<file path="src/rtl/cfa_raster_ctrl.sv">
// Raster sequencer feeding bayer_color: registers the raw pixel stream one stage
// and emits start/rowUpdate/colUpdate so the Bayer phase tracks the pixel on m_data.
module cfa_raster_ctrl #(
  parameter int unsigned DATA_W = 12,
  parameter int unsigned COL_W  = 12,
  parameter int unsigned ROW_W  = 12
) (
  input  logic              clk,
  input  logic              rst,
  input  logic              frame_start,
  input  logic [COL_W-1:0]  frame_width,
  input  logic [ROW_W-1:0]  frame_height,
  input  logic              s_valid,
  output logic              s_ready,
  input  logic [DATA_W-1:0] s_data,
  input  logic              s_eol,
  output logic              m_valid,
  input  logic              m_ready,
  output logic [DATA_W-1:0] m_data,
  output logic [COL_W-1:0]  m_col,
  output logic [ROW_W-1:0]  m_row,
  output logic              start,
  output logic              rowUpdate,
  output logic              colUpdate,
  output logic              busy,
  output logic              frame_done,
  output logic              cfg_err,
  output logic              eol_err
);

  localparam logic ST_IDLE   = 1'b0;
  localparam logic ST_ACTIVE = 1'b1;

  logic              r_state;
  logic [COL_W-1:0]  r_width;
  logic [ROW_W-1:0]  r_height;
  logic [COL_W-1:0]  r_in_col;
  logic [ROW_W-1:0]  r_in_row;
  logic              r_in_done;
  logic [DATA_W-1:0] r_m_data;
  logic [COL_W-1:0]  r_m_col;
  logic [ROW_W-1:0]  r_m_row;
  logic              r_m_valid;
  logic              r_start;
  logic              r_cfg_err;
  logic              r_eol_err;

  logic w_size_ok;
  logic w_fs_accept;
  logic w_fs_reject;
  logic w_s_hs;
  logic w_m_hs;
  logic w_in_last_col;
  logic w_in_last_row;
  logic w_out_last_col;
  logic w_out_last_row;

  assign w_size_ok   = (frame_width >= COL_W'(2)) && (frame_height >= ROW_W'(2));
  assign w_fs_accept = (r_state == ST_IDLE) && frame_start && w_size_ok;
  assign w_fs_reject = (r_state == ST_IDLE) && frame_start && !w_size_ok;

  // Input stops after the last pixel of the frame until it drains downstream.
  assign s_ready = (r_state == ST_ACTIVE) && !r_in_done && (!r_m_valid || m_ready);
  assign w_s_hs  = s_valid && s_ready;
  assign w_m_hs  = r_m_valid && m_ready;

  assign w_in_last_col  = (r_in_col == r_width - COL_W'(1));
  assign w_in_last_row  = (r_in_row == r_height - ROW_W'(1));
  assign w_out_last_col = (r_m_col == r_width - COL_W'(1));
  assign w_out_last_row = (r_m_row == r_height - ROW_W'(1));

  // Pulses fire on the output handshake so bayer_color advances on the same
  // edge that loads the next pixel into m_data.
  assign colUpdate  = w_m_hs && !w_out_last_col;
  assign rowUpdate  = w_m_hs && w_out_last_col && !w_out_last_row;
  assign frame_done = w_m_hs && w_out_last_col && w_out_last_row;

  assign m_valid = r_m_valid;
  assign m_data  = r_m_data;
  assign m_col   = r_m_col;
  assign m_row   = r_m_row;
  assign start   = r_start;
  assign cfg_err = r_cfg_err;
  assign eol_err = r_eol_err;
  assign busy    = (r_state == ST_ACTIVE);

  always_ff @(posedge clk) begin
    if (!rst) begin
      r_state   <= ST_IDLE;
      r_width   <= '0;
      r_height  <= '0;
      r_in_col  <= '0;
      r_in_row  <= '0;
      r_in_done <= 1'b0;
      r_m_data  <= '0;
      r_m_col   <= '0;
      r_m_row   <= '0;
      r_m_valid <= 1'b0;
      r_start   <= 1'b0;
      r_cfg_err <= 1'b0;
      r_eol_err <= 1'b0;
    end else begin
      r_start   <= w_fs_accept;
      r_cfg_err <= w_fs_reject;
      case (r_state)
        ST_IDLE: begin
          if (w_fs_accept) begin
            r_width   <= frame_width;
            r_height  <= frame_height;
            r_in_col  <= '0;
            r_in_row  <= '0;
            r_in_done <= 1'b0;
            r_m_col   <= '0;
            r_m_row   <= '0;
            r_m_valid <= 1'b0;
            r_eol_err <= 1'b0;
            r_state   <= ST_ACTIVE;
          end
        end
        default: begin
          if (w_s_hs) begin
            r_m_data  <= s_data;
            r_m_col   <= r_in_col;
            r_m_row   <= r_in_row;
            r_m_valid <= 1'b1;
            if (s_eol != w_in_last_col)
              r_eol_err <= 1'b1;
            if (w_in_last_col) begin
              r_in_col <= '0;
              if (w_in_last_row)
                r_in_done <= 1'b1;
              else
                r_in_row <= r_in_row + ROW_W'(1);
            end else begin
              r_in_col <= r_in_col + COL_W'(1);
            end
          end else if (w_m_hs) begin
            r_m_valid <= 1'b0;
          end
          if (frame_done) begin
            r_m_valid <= 1'b0;
            r_state   <= ST_IDLE;
          end
        end
      endcase
    end
  end

endmodule

</file>
<file path="config.mk">
export PLATFORM = ihp-sg13g2
export DESIGN_NAME = cfa_raster_ctrl
export DESIGN_NICKNAME = d
export VERILOG_FILES = /design/src/rtl/cfa_raster_ctrl.sv
export SDC_FILE = /design/constraint.sdc
export NUM_CORES = 1
export LEC_CHECK = 0
export BUFFER_PORTS_ARGS = -buffer_cell sg13g2_buf_1
export CORE_MARGIN = 20
export CORE_UTILIZATION = 35
export CTS_BUF_LIST = sg13g2_buf_16
export CTS_CLUSTER_DIAMETER = 60
export DETAILED_ROUTE_END_ITERATION = 10
export REMOVE_ABC_BUFFERS = 1
export SYNTH_ARGS = -nofsm -noshare
export SYNTH_HDL_FRONTEND = slang
export SYNTH_SLANG_ARGS = --single-unit
</file>
<file path="constraint.sdc">
create_clock -name clk -period 1.7 [get_ports clk]
set_input_delay 0.085 -clock clk [delete_from_list [all_inputs] [get_ports clk]]
set_output_delay 0.085 -clock clk [all_outputs]
set_load 0.05 [all_outputs]
</file>
## After elaboration in Yosys (flattened, before gate mapping)

Index checks and enable logic that the tools add are counted.

- Flip-flop bits (word level): 90
- Latch bits: 0
- RAM bits: 0
- Memory bits (read-only): 0
- Input port bits: 42
- Output and inout port bits: 45
- Word-level logic and storage cells: 84
- Memories kept: 0

- Add/subtract/negate cells: 4
- Multipliers: 0
- Div/mod/pow operators: 0
- Magnitude comparators: 2
- Equality and inequality tests: 11
- Shift-type cells: 0
- Mux-type cells: 27
- Bitwise operators: 1
- Reduce and logical (&&, ||, !) cells: 26

Operators with widths:

| operator | number |
|---|---|
| 2-to-1 mux 12 bit | 12 |
| equality test 12 bit | 4 |
| adder 12 x 1 -> 12 bit, second input constant | 2 |
| >= comparator 12 x 2 -> 1 bit, second input constant | 2 |
| subtractor 12 x 1 -> 12 bit, second input constant | 2 |
| 2-to-1 mux 1 bit | 15 |
| logical AND 1 bit | 12 |
| != test 2 x 1 -> 1 bit, second input constant | 4 |
| AND reduction 2 bit | 4 |
| AND reduction 4 bit | 2 |
| zero test 1 bit | 5 |
| != test 4 x 2 -> 1 bit, second input constant | 1 |
| AND reduction 3 bit | 1 |
| != test 2 bit, second input constant | 1 |
| nonzero test 2 bit | 1 |
| logical OR 1 bit | 1 |
| != test 1 bit | 1 |
| inverter 1 bit | 1 |

## Longest topological paths before layout

Gate-level depths: netlist (run 1).

- Depth after elaboration: 7
- Mapped depth: 12
- Gate-level depth less buffers: 8

## Worst setup path after synthesis (run 1)

OpenSTA, ideal clock, no wires.

- Path type: register -> register
- From: reg r_height[1]
- To: reg r_state, in the netlist busy
- Setup time: 0.150 ns
- Data arrival time: 1.938 ns
- Required time: 1.550 ns
- Slack: -0.387 ns
- Stages on the path, launching flop included: 12
- Buffers on the path: 3
- Period minus slack after synthesis: 2.087 ns
- Cells stage by stage: dfrbpq_1 > buf_8 > or4_1 > buf_4 > or3_1 > buf_1 > mux2_1 > mux2_1 > o21ai_1 > nand4_1 > nor3_1 > o21ai_1

- Word-level cells in the longest chain between the ends: 5

RTL lines:

| what | line | RTL |
|---|---|---|
| start, declared | 36 | `logic [ROW_W-1:0] r_height;` |
| start signal, assigned | 109 | `r_height <= frame_height;` |
| subtractor 12 x 1 -> 12 bit | 70 | `assign w_out_last_row = (r_m_row == r_height - ROW_W'(1));` |
| equality test 12 bit | 70 |  |
| logical AND 1 bit | 76 | `assign frame_done = w_m_hs && w_out_last_col && w_out_last_row;` |
| named net frame_done | 26 | `output logic frame_done,` |
| 2-to-1 mux 1 bit | 140 | `if (frame_done) begin` |
| 2-to-1 mux 1 bit | 105 | `case (r_state)` |
| end signal, assigned | 89 | `r_state <= ST_IDLE;` |
| end signal, assigned | 117 | `r_state <= ST_ACTIVE;` |
| end signal, assigned | 142 | `r_state <= ST_IDLE;` |
| end, declared | 34 | `logic r_state;` |

The timed path passes the listed nets, and every way through them passes these cells.
A chain may end at the register's enable or synchronous reset.

## Worst setup path in the final report (run 1)

- From: reg r_width[0]
- To: out frame_done

- Word-level cells in the longest chain between the ends: 4

RTL lines:

| what | line | RTL |
|---|---|---|
| start, declared | 35 | `logic [COL_W-1:0] r_width;` |
| start signal, assigned | 108 | `r_width <= frame_width;` |
| subtractor 12 x 1 -> 12 bit | 69 | `assign w_out_last_col = (r_m_col == r_width - COL_W'(1));` |
| equality test 12 bit | 69 |  |
| logical AND 1 bit (2 in a row) | 76 |  |
| end, declared | 26 |  |

Every way passes these cells.

==> results.py, run 1 <==
metrics = {
    "floorplan": {
        "pin_count": 87,
        "tapCellCount": 0,
        "num_rows": 44,
        "start_util_pct": 36.0,
        "fp.dieH_um": 211,
        "die_w_um": 211,
        "core_um2": 28300,
        "die_area_um2": 44400,
    },
    "timing": {
        "fin_setup_tns_ps": -1500,
        "slew_viol_final": 0,
        "finalCritPeriodShare_pct": 111,
        "slew-limit-headroom_pct": 89.8,
        "drv_fanout": 1,
        "clock_skew_ps": 7.73,
        "period_minus_slack_ps": 1890,
        "finalSetupViolCount": 15,
        "rsz0062_at_grt": "true",
        "tightest_slew_ps": 255,
        "hold_viol_final": 0,
        "clock.fmax_ghz": 0.530,
        "fin_ws_ps": -186,
    },
    "yosys": {
        "synthTopCellsByArea": "dfrbpq_1 43%, nand2_1 6.9%, a21oi_1 6.0%, xor2_1 4.7%, mux2_1 4.3%",
        "synthFlopType": "dfrbpq_1",
        "postSynthCellCount": 656,
        "yosysTopAreaCell": "dfrbpq_1",
        "ys_warn_count": 1,
        "synth_seq_area_share_pct": 43.2,
        "synthDistinctLibCells": 35,
        "avgSynthCellArea_um2": 15.6,
        "synth_top_cell_area_share_pct": 43.2,
        "synth-seq-cells": 90,
        "syn_area_um2": 10200,
    },
    "clock_network": {
        "cts_buffers": 17,
        "worstSkewPairLatency_ps": 220,
        "cts_buffer_depth": 2,
        "cts_tree": "done",
        "clock-sinks": 90,
        "root_buffer": "buf_16",
        "h-tree-depth": 4,
        "hold_buffers": 0,
        "clk_pin_slew_worst_paths_ps": 30,
    },
    "power": {
        "clkPwrFrac_pct": 36.0,
        "leakagePower_nw": 1030,
        "power-per-cell-area_nw_per_um2": 456,
        "switching_share_pct": 19.9,
        "p_sw_mw": 1.18,
        "p_int_mw": 4.74,
        "combinationalPowerShare_pct": 13.5,
        "pwr-share-seq_pct": 50.5,
        "ir_worst_vdd_v": 0.00894,
    },
    "grt": {
        "overflow": 0,
        "first_global_vias": 5358,
        "grt_max_degree": 17,
        "antenna_found_initial": 0,
        "grt_pass1_wl_um": 35200,
        "groute.usage.overall_pct": 6.89,
    },
    "outcome": {
        "violations": "max-fanout violations, negative setup slack",
        "status": "finished, violations left",
    },
    "critical_path": {
        "crit_start": "r_width[0]",
        "critPathSlowestCell": "dfrbpq_1",
        "critPathTopFamily": "simple AND/OR/NAND/NOR gates",
        "worstSetupPathType": "reg2out",
        "cp-end-kind": "output port",
        "max_stage_delay_ps": 190,
        "crit_buf_inv": 5,
        "critical_path_arrival_ps": 1800,
        "cp.required_ps": 1620,
        "worstPathCellList": "nor3_2, nand3_1, buf_4, buf_8, xor2_1, mux2_1, o21ai_1, nand4_1, buf_2, nor3_2, buf_2, buf_8",
        "worstPathMaxFanout": 5,
        "cp-start-kind": "flop",
        "r2r_start": "r_width[0]",
    },
    "route": {
        "drc": 0,
        "vias": 5125,
        "via_per_inst": 5.51,
        "firstDrtPassIters": 4,
        "wire_per_inst_um": 24.7,
        "ant_nets": 0,
        "wirelength_um": 22900,
        "drt_iter0_drc": 275,
    },
    "placed_design": {
        "dp.cells": 888,
        "routabilityCongestion": 0.526,
        "io_buffers": 86,
        "post-place-ws_ps": -99.7,
        "post-dp-hpwl_um": 18000,
    },
    "cells_and_area": {
        "diodes": 0,
        "final_nets": 968,
        "final_core_util_pct": 45.8,
        "area_growth_pct": 27.2,
        "n_fill_cell": 1709,
        "instances_no_fill": 930,
        "drive_gt1_share_pct": 10.6,
    },
    "worst_hold_path": {
        "hold_start": "frame_height[0]",
        "hold_path.class": "in2reg",
    },
    "run": {
        "maxCapViolations": 0,
    },
}
==> state kept, by name, summed over array words and instances (netlist names) <==
name / count
m_data: 12
r_height: 12
m_col: 12
r_in_row: 12
r_in_col: 12
busy: 1
m_valid: 1
start: 1
eol_err: 1
r_width: 12
r_in_done: 1
m_row: 12
cfg_err: 1
==> synthesized netlist by cell type (8+ instances only) <==
library cell  count
and4_1            8
nand4_1          11
a21o_1           10
and2_1           23
inv_1            17
nor2_1           29
xor2_1           33
nor4_1           15
o21ai_1          24
dfrbpq_1         90
mux2_1           24
buf_1            34
nor2b_1          13
buf_4            18
nor3_1           22
xnor2_1          18
nand2_1          97
buf_8             8
a21oi_1          68
nand3_1          44
==> layout by cell type, fill, tap and decap left out, drive strengths merged, types with 29 or more instances in the layout <==
cell type	n
buf	242
dfrbpq	90
xor2	33
a21oi	68
nor2	29
nand2	100
nand3	44
tiehi	90
==> metal layers <==
metal,vias to the layer above,share of wire (%),wire length [µm],global-route usage (%)
Metal1,2772,-,-,-
Metal2,2283,52,12000,16.3
Metal3,70,46,10600,11.7
Metal4,0,1.6,373,0
Metal5,-,0,0,0
==> final cells by class <==
| class | count | area, µm² | area share [%] |
|---|---|---|---|
| repair buffers | 225 | 1900 | 14.6 |
| multi-input cells | 485 | 5120 | 39.5 |
| tie cells | 90 | 653 | 5.03 |
| clock inverters | 6 | 32.7 | 0.252 |
| clock buffers | 17 | 771 | 5.94 |
| inverters | 17 | 92.5 | 0.713 |
| flip-flops and latches | 90 | 4420 | 34.0 |
==> cells by family (layout without fill, tap and decap cells) <==
| family | count (synthesis) | count (layout) | share of synthesized area (%) |
|---|---|---|---|
| other cells | 1 | 90 | 0.0711 |
| flops | 90 | 90 | 43.2 |
| xor+xnor | 51 | 51 | 7.25 |
| mux | 24 | 24 | 4.27 |
| buf+inv | 80 | 265 | 8.00 |
| compound gates | 113 | 113 | 10.7 |
| simple gates | 297 | 297 | 26.5 |
==> path summary, 6_finish.rpt <==
| check | endpoint | slack, ps | cells past startpoint |
|---|---|---|---|
| worst min-delay path | r_height[0] | 40 | 3 |
| worst max register to register | r_in_row[6] | -130 | 11 |
| worst min register to register | r_in_done | 280 | 2 |
| worst max-delay path | frame_done | -190 | 12 |
==> worst reg2reg max path, delay by kind of cell (launching register included) <==
family | cells | stage delay, ps
AOI/OAI and AO/OA | 1 | 90
buffers and inverters | 3 | 360
DFF | 1 | 190
and+or+nand+nor | 7 | 1070
==> power by group through the flow <==
stage | Combinational, mW | Sequential [mW] | Clock [mW]
after floorplan | 0.391 | 3.06 | 0
after global placement | 0.720 | 3.01 | 0
after detailed placement | 0.728 | 3.01 | 0
after CTS | 0.770 | 2.99 | 2.17
after global routing | 0.877 | 2.99 | 2.24
final | 0.798 | 2.99 | 2.13
==> per-stage QoR <==
step	cell area, µm²	hold slack, ps	power (mW)
2_1_floorplan	10100	167	3.45
3_3_place_gp	11800	259	3.73
3_5_place_dp	11800	262	3.74
4_1_cts	12800	24.1	5.93
5_1_grt	13000	26.8	6.11
6_report	13000	43.3	5.92
==> repair_timing <==
action / CTS / global route
resized for setup: 19 / 29
endpoints found under the setup margin: 15 / 29
setup buffers: 15 / 8
pin swaps: 24 / 22
(Power assumes the default switching activity.)
==> run 2, diff against run 1 <==
Settings changed: BUFFER_PORTS_ARGS -buffer_cell sg13g2_buf_1 to unset, CAP_MARGIN set to 5, DONT_BUFFER_PORTS set to 1, HOLD_SLACK_MARGIN set to 0.05.
==> run 2 against run 1 <==
  * The flow still finishes with violations (max-fanout violations, negative setup slack)
  * Die area is the same
  * Routed wire length is 2.8% higher
  * Critical path depth is 2 lower
  * Maximum frequency increased by 1.2%
  * Clock skew fell by 2.5 ps
  * Total power up 0.27%
  * Clock power hardly changed
  * Cell count fell by 2.7%
  * Critical path type unchanged
  * Largest cell class unchanged
  * Highest routed layer unchanged
==> results.py, run 2 (synthesis results as in run 1) <==
metrics = {
    "grt": {
        "grt_use_metal2_pct": 16.9,
        "groute.usage.overall_pct": 7.12,
        "overflow": 0,
        "grt-busiest-layer": "Metal2",
        "first_global_vias": 5243,
        "antenna_found_initial": 2,
        "use_metal4_pct": 0,
        "grt_pass1_wl_um": 35700,
        "grt_max_degree": 17,
        "gr-usage-metal3_pct": 12.1,
    },
    "clock_network": {
        "clk_pin_slew_worst_paths_ps": 30,
        "cts_buffers": 17,
        "worstSkewPairLatency_ps": 220,
        "cts_tree": "done",
        "clock-sinks": 90,
        "h-tree-depth": 4,
        "root_buffer": "buf_16",
        "cts_buffer_depth": 2,
    },
    "power": {
        "power_mw": 5.93,
        "leakagePower_nw": 1020,
        "power-per-cell-area_nw_per_um2": 456,
        "ir_worst_vdd_v": 0.00800,
    },
    "cells_and_area": {
        "area_growth_pct": 27.4,
        "multi_input_area_um2": 5050,
        "n_fill_cell": 1721,
        "instances_no_fill": 905,
        "seqCellArea_um2": 4410,
        "drive_gt1_share_pct": 9.57,
        "final_nets": 937,
        "layout_common_cells": "115 x buf_1, 96 x nand2_1, 90 x tiehi",
        "final_common_cell": "buf_1",
    },
    "route": {
        "via_per_inst": 5.67,
        "ant_nets": 0,
        "drc": 0,
        "firstDrtPassIters": 4,
        "drt_iter0_drc": 213,
        "vias": 5130,
        "wire_per_inst_um": 26.1,
        "wirelength_um": 23600,
    },
    "critical_path": {
        "worstSetupPathType": "reg2out",
        "crit_buf_inv": 3,
        "cp-end-kind": "output port",
        "max_stage_delay_ps": 230,
        "cp-start-kind": "flop",
        "worstPathCellList": "nor4_2, nand3_1, buf_2, nor3_2, xnor2_1, and4_2, nand4_1, buf_2, nor3_2, buf_8",
        "worstPathMaxFanout": 3,
        "critPathTopFamily": "simple AND/OR/NAND/NOR gates",
        "critPathSlowestCell": "and4_2",
        "cp.required_ps": 1620,
        "critical_path_arrival_ps": 1780,
    },
    "timing": {
        "slew_viol_final": 0,
        "drv_fanout": 1,
        "fin_ws_ps": -164,
        "period_minus_slack_ps": 1860,
        "finalCritPeriodShare_pct": 110,
        "slew-limit-headroom_pct": 83.8,
        "finalSetupViolCount": 16,
        "rsz0062_at_grt": "true",
        "tightest_slew_ps": 407,
        "clock.fmax_ghz": 0.536,
        "clock_skew_ps": 5.27,
        "hold_viol_final": 0,
    },
    "floorplan": {
        "start_util_pct": 36.0,
        "pin_count": 87,
        "tapCellCount": 0,
        "fp.dieH_um": 211,
        "num_rows": 44,
        "die_w_um": 211,
        "die_area_um2": 44400,
        "core_um2": 28300,
    },
    "worst_hold_path": {
        "hold_path.class": "in2reg",
    },
    "placed_design": {
        "routabilityCongestion": 0.530,
        "io_buffers": 0,
        "post-dp-hpwl_um": 17900,
        "dp.cells": 822,
    },
    "run": {
        "maxCapViolations": 0,
    },
    "outcome": {
        "status": "finished, violations left",
        "violations": "max-fanout violations, negative setup slack",
    },
}
run 2: metal layers:
layer | vias to the layer above | part of all wire (%) | wire length, µm
Metal2 | 2338 | 52 | 12200
Metal1 | 2715 | - | -
Metal3 | 77 | 47 | 11000
Metal5 | - | 0 | 0
Metal4 | 0 | 1.4 | 341
run 2: cell type report:
| type | instances | share of cell area (%) |
|---|---|---|
| diodes | 6 | 0.251 |
| clock buffers | 17 | 5.93 |
| clock inverters | 6 | 0.251 |
| inverters | 17 | 0.712 |
| multi-input cells | 485 | 38.8 |
| flip-flops and latches | 90 | 33.9 |
| tie cells | 90 | 5.03 |
| repair buffers | 194 | 15.0 |
run 2: through the flow:
| stage | area, µm² | utilization [%] | setup TNS (ps) | hold WS (ps) | setup slack [ps] |
|---|---|---|---|---|---|
| floorplan | 10100 | - | -55110 | 167 | -1160 |
| detailed placement | 11300 | 39.8 | -598 | 183 | -148 |
| CTS | 12800 | 45.2 | -1980 | 66.8 | -241 |
| global route | 13000 | 45.9 | -4650 | 60.5 | -311 |
| finish | 13000 | 45.9 | -1220 | 77.7 | -164 |
| global placement | 11300 | 39.8 | -524 | 182 | -133 |
run 2: worst paths after layout:
path,startpoint,to,slack [ps],cells past startpoint
worst min-delay path,frame_start,cfg_err,80,3
worst max-delay path,r_width[4],frame_done,-160,10
worst max register to register,r_width[4],r_in_row[6],-100,12
worst min register to register,r_in_done,r_in_done,290,2
run 2: worst min-delay path, stage by stage:
cell,delay (ps)
nor2b_1,60
nand2_1,40
a21oi_1,60
run 2: power breakdown:
group          internal, mW  switching, mW
clock network          1.45          0.692
registers              2.95         0.0626
logic                 0.350          0.421
total                  4.75           1.18
run 2: repair_timing:
item | CTS | global route
endpoints found under the setup margin | 15 | 32
endpoints found under the hold margin | 42 | 0
gates cloned | 0 | 0
hold buffers | 39 | 0
setup buffers | 9 | 6
gates resized for setup | 9 | 20
pin swaps | 6 | 10
==> run 3, diff against run 2 <==
Settings changed: MAX_ROUTING_LAYER set to Metal4.
==> run 3 against run 2 <==
  * The flow still finishes with violations (max-fanout violations, negative setup slack)
  * Clock power barely moved
  * Routed wire length fell by 0.16%
  * Clock skew barely moved
  * Via count rose by 0.21%
  * Die area did not move
  * Highest routed layer unchanged
  * Count of clock-buffer cells in the layout did not move
  * Core utilization rose by 0.12 points
  * Non-clock buffer count rose by 1
  * Final area rose by 0.26%
  * Register-to-register slack barely moved
  * First-iteration DRC count rose by 5.2%
  * Critical path depth did not move
==> results.py, run 3 (synthesis results as in run 1) <==
metrics = {
    "clock_network": {
        "cts_buffer_depth": 2,
        "clock-sinks": 90,
        "h-tree-depth": 4,
        "clk_pin_slew_worst_paths_ps": 30,
        "cts_buffers": 17,
        "cts_tree": "done",
        "root_buffer": "buf_16",
        "worstSkewPairLatency_ps": 220,
    },
    "floorplan": {
        "core_um2": 28300,
        "num_rows": 44,
        "tapCellCount": 0,
        "die_area_um2": 44400,
        "die_w_um": 211,
        "pin_count": 87,
        "fp.dieH_um": 211,
        "start_util_pct": 36.0,
    },
    "timing": {
        "period_minus_slack_ps": 1870,
        "hold_viol_final": 0,
        "tightest_slew_ps": 411,
        "drv_fanout": 1,
        "clock.fmax_ghz": 0.535,
        "rsz0062_at_grt": "true",
        "slew_viol_final": 0,
        "finalSetupViolCount": 16,
        "slew-limit-headroom_pct": 83.6,
        "clock_skew_ps": 5.19,
        "finalCritPeriodShare_pct": 110,
        "fin_ws_ps": -171,
    },
    "route": {
        "wl_metal2_um": 12300,
        "wirelength_um": 23600,
        "ant_nets": 0,
        "drc": 0,
        "wl_metal4_um": 256,
        "vias": 5141,
        "via_per_inst": 5.70,
        "drt_iter0_drc": 224,
        "firstDrtPassIters": 4,
        "route.metal3.wl_um": 11000,
        "wire_per_inst_um": 26.1,
    },
    "cells_and_area": {
        "n_fill_cell": 1720,
        "final_nets": 938,
        "final_common_cell": "buf_1",
        "drive_gt1_share_pct": 10.0,
        "area_growth_pct": 27.7,
        "design_area_um2": 13000,
        "layout_common_cells": "116 x buf_1, 95 x nand2_1, 90 x tiehi",
    },
    "placed_design": {
        "io_buffers": 0,
        "post-dp-hpwl_um": 17900,
        "routabilityCongestion": 0.658,
        "dpl-instance-area_um2": 11300,
    },
    "critical_path": {
        "cp.required_ps": 1620,
        "crit_start": "r_width[3]",
        "worstPathMaxFanout": 3,
        "critical_path_arrival_ps": 1790,
        "worstSetupPathType": "reg2out",
        "cp-start-kind": "flop",
        "r2r_start": "r_width[3]",
        "cp-end-kind": "output port",
    },
    "power": {
        "power_mw": 5.93,
        "ir_worst_vdd_v": 0.00794,
        "leakagePower_nw": 1020,
        "power-per-cell-area_nw_per_um2": 455,
    },
    "worst_hold_path": {
        "hold_path.class": "in2reg",
        "hold_start": "frame_start",
    },
    "grt": {
        "overflow": 0,
        "first_global_vias": 5286,
        "grt_max_degree": 17,
        "antenna_found_initial": 1,
        "grt_pass1_wl_um": 35800,
        "groute.usage.overall_pct": 9.88,
    },
    "outcome": {
        "status": "finished, violations left",
        "violations": "max-fanout violations, negative setup slack",
    },
    "run": {
        "maxCapViolations": 0,
    },
}
[run 3: final timing paths]
path,end,slack [ps],cells after the start
worst max-delay path,frame_done,-170,10
worst min-delay path,cfg_err,70,3
worst max register to register,r_in_row[4],-100,12
worst min register to register,r_in_done,290,2
[run 3: layout make-up]
cell class                      instances  area [µm²]  share of cell area (%)
Multi-Input combinational cell        485        5060                    38.8
Timing Repair Buffer                  195        2000                    15.3
Antenna cell                            2        10.9                  0.0835
Clock inverter                          6        32.7                   0.251
Inverter                               17        92.5                   0.710
Tie cell                               90         653                    5.01
Sequential cell                        90        4420                    33.9
Clock buffer                           17         771                    5.92
[run 3: repair_timing]
item                                    4_1_cts  5_1_grt
gates resized for setup                       9       27
endpoints found under the hold margin        42        0
pin swaps                                     6       12
endpoints found under the setup margin       15       32
setup buffers                                 9        7
hold buffers                                 39        0
[run 3: critical path, stage by stage (launching register included)]
cell and delay (ps):
dfrbpq_2 180, nor4_2 210, nand3_1 120, buf_2 120
nor3_2 80, xnor2_1 120, and4_2 230, nand4_1 120
buf_2 110, nor3_2 130, buf_8 130
[run 3: report_power, final]
group | switching [mW] | internal, mW
sequential | 0.0630 | 2.95
clock | 0.686 | 1.45
combinational | 0.422 | 0.355
[run 3: layer usage]
layer	part of all wire (%)	up-vias	track usage (%)
Metal5	0	-	-
Metal2	52	2347	16.9
Metal1	-	2716	-
Metal3	47	78	12.1
Metal4	1.1	0	0
[run 3: stage by stage]
| stage | util, % | cells | setup TNS [ps] | setup slack [ps] | hold WS, ps |
|---|---|---|---|---|---|
| finish | 46.0 | 902 | -1300 | -171 | 72.9 |
| global route | 46.0 | 902 | -4800 | -319 | 61.6 |
| CTS | 45.2 | 891 | -1980 | -241 | 66.8 |
| detailed placement | 39.8 | 822 | -598 | -148 | 183 |
| global placement | 39.8 | 822 | -524 | -133 | 182 |
| floorplan | - | 682 | -55110 | -1160 | 167 |
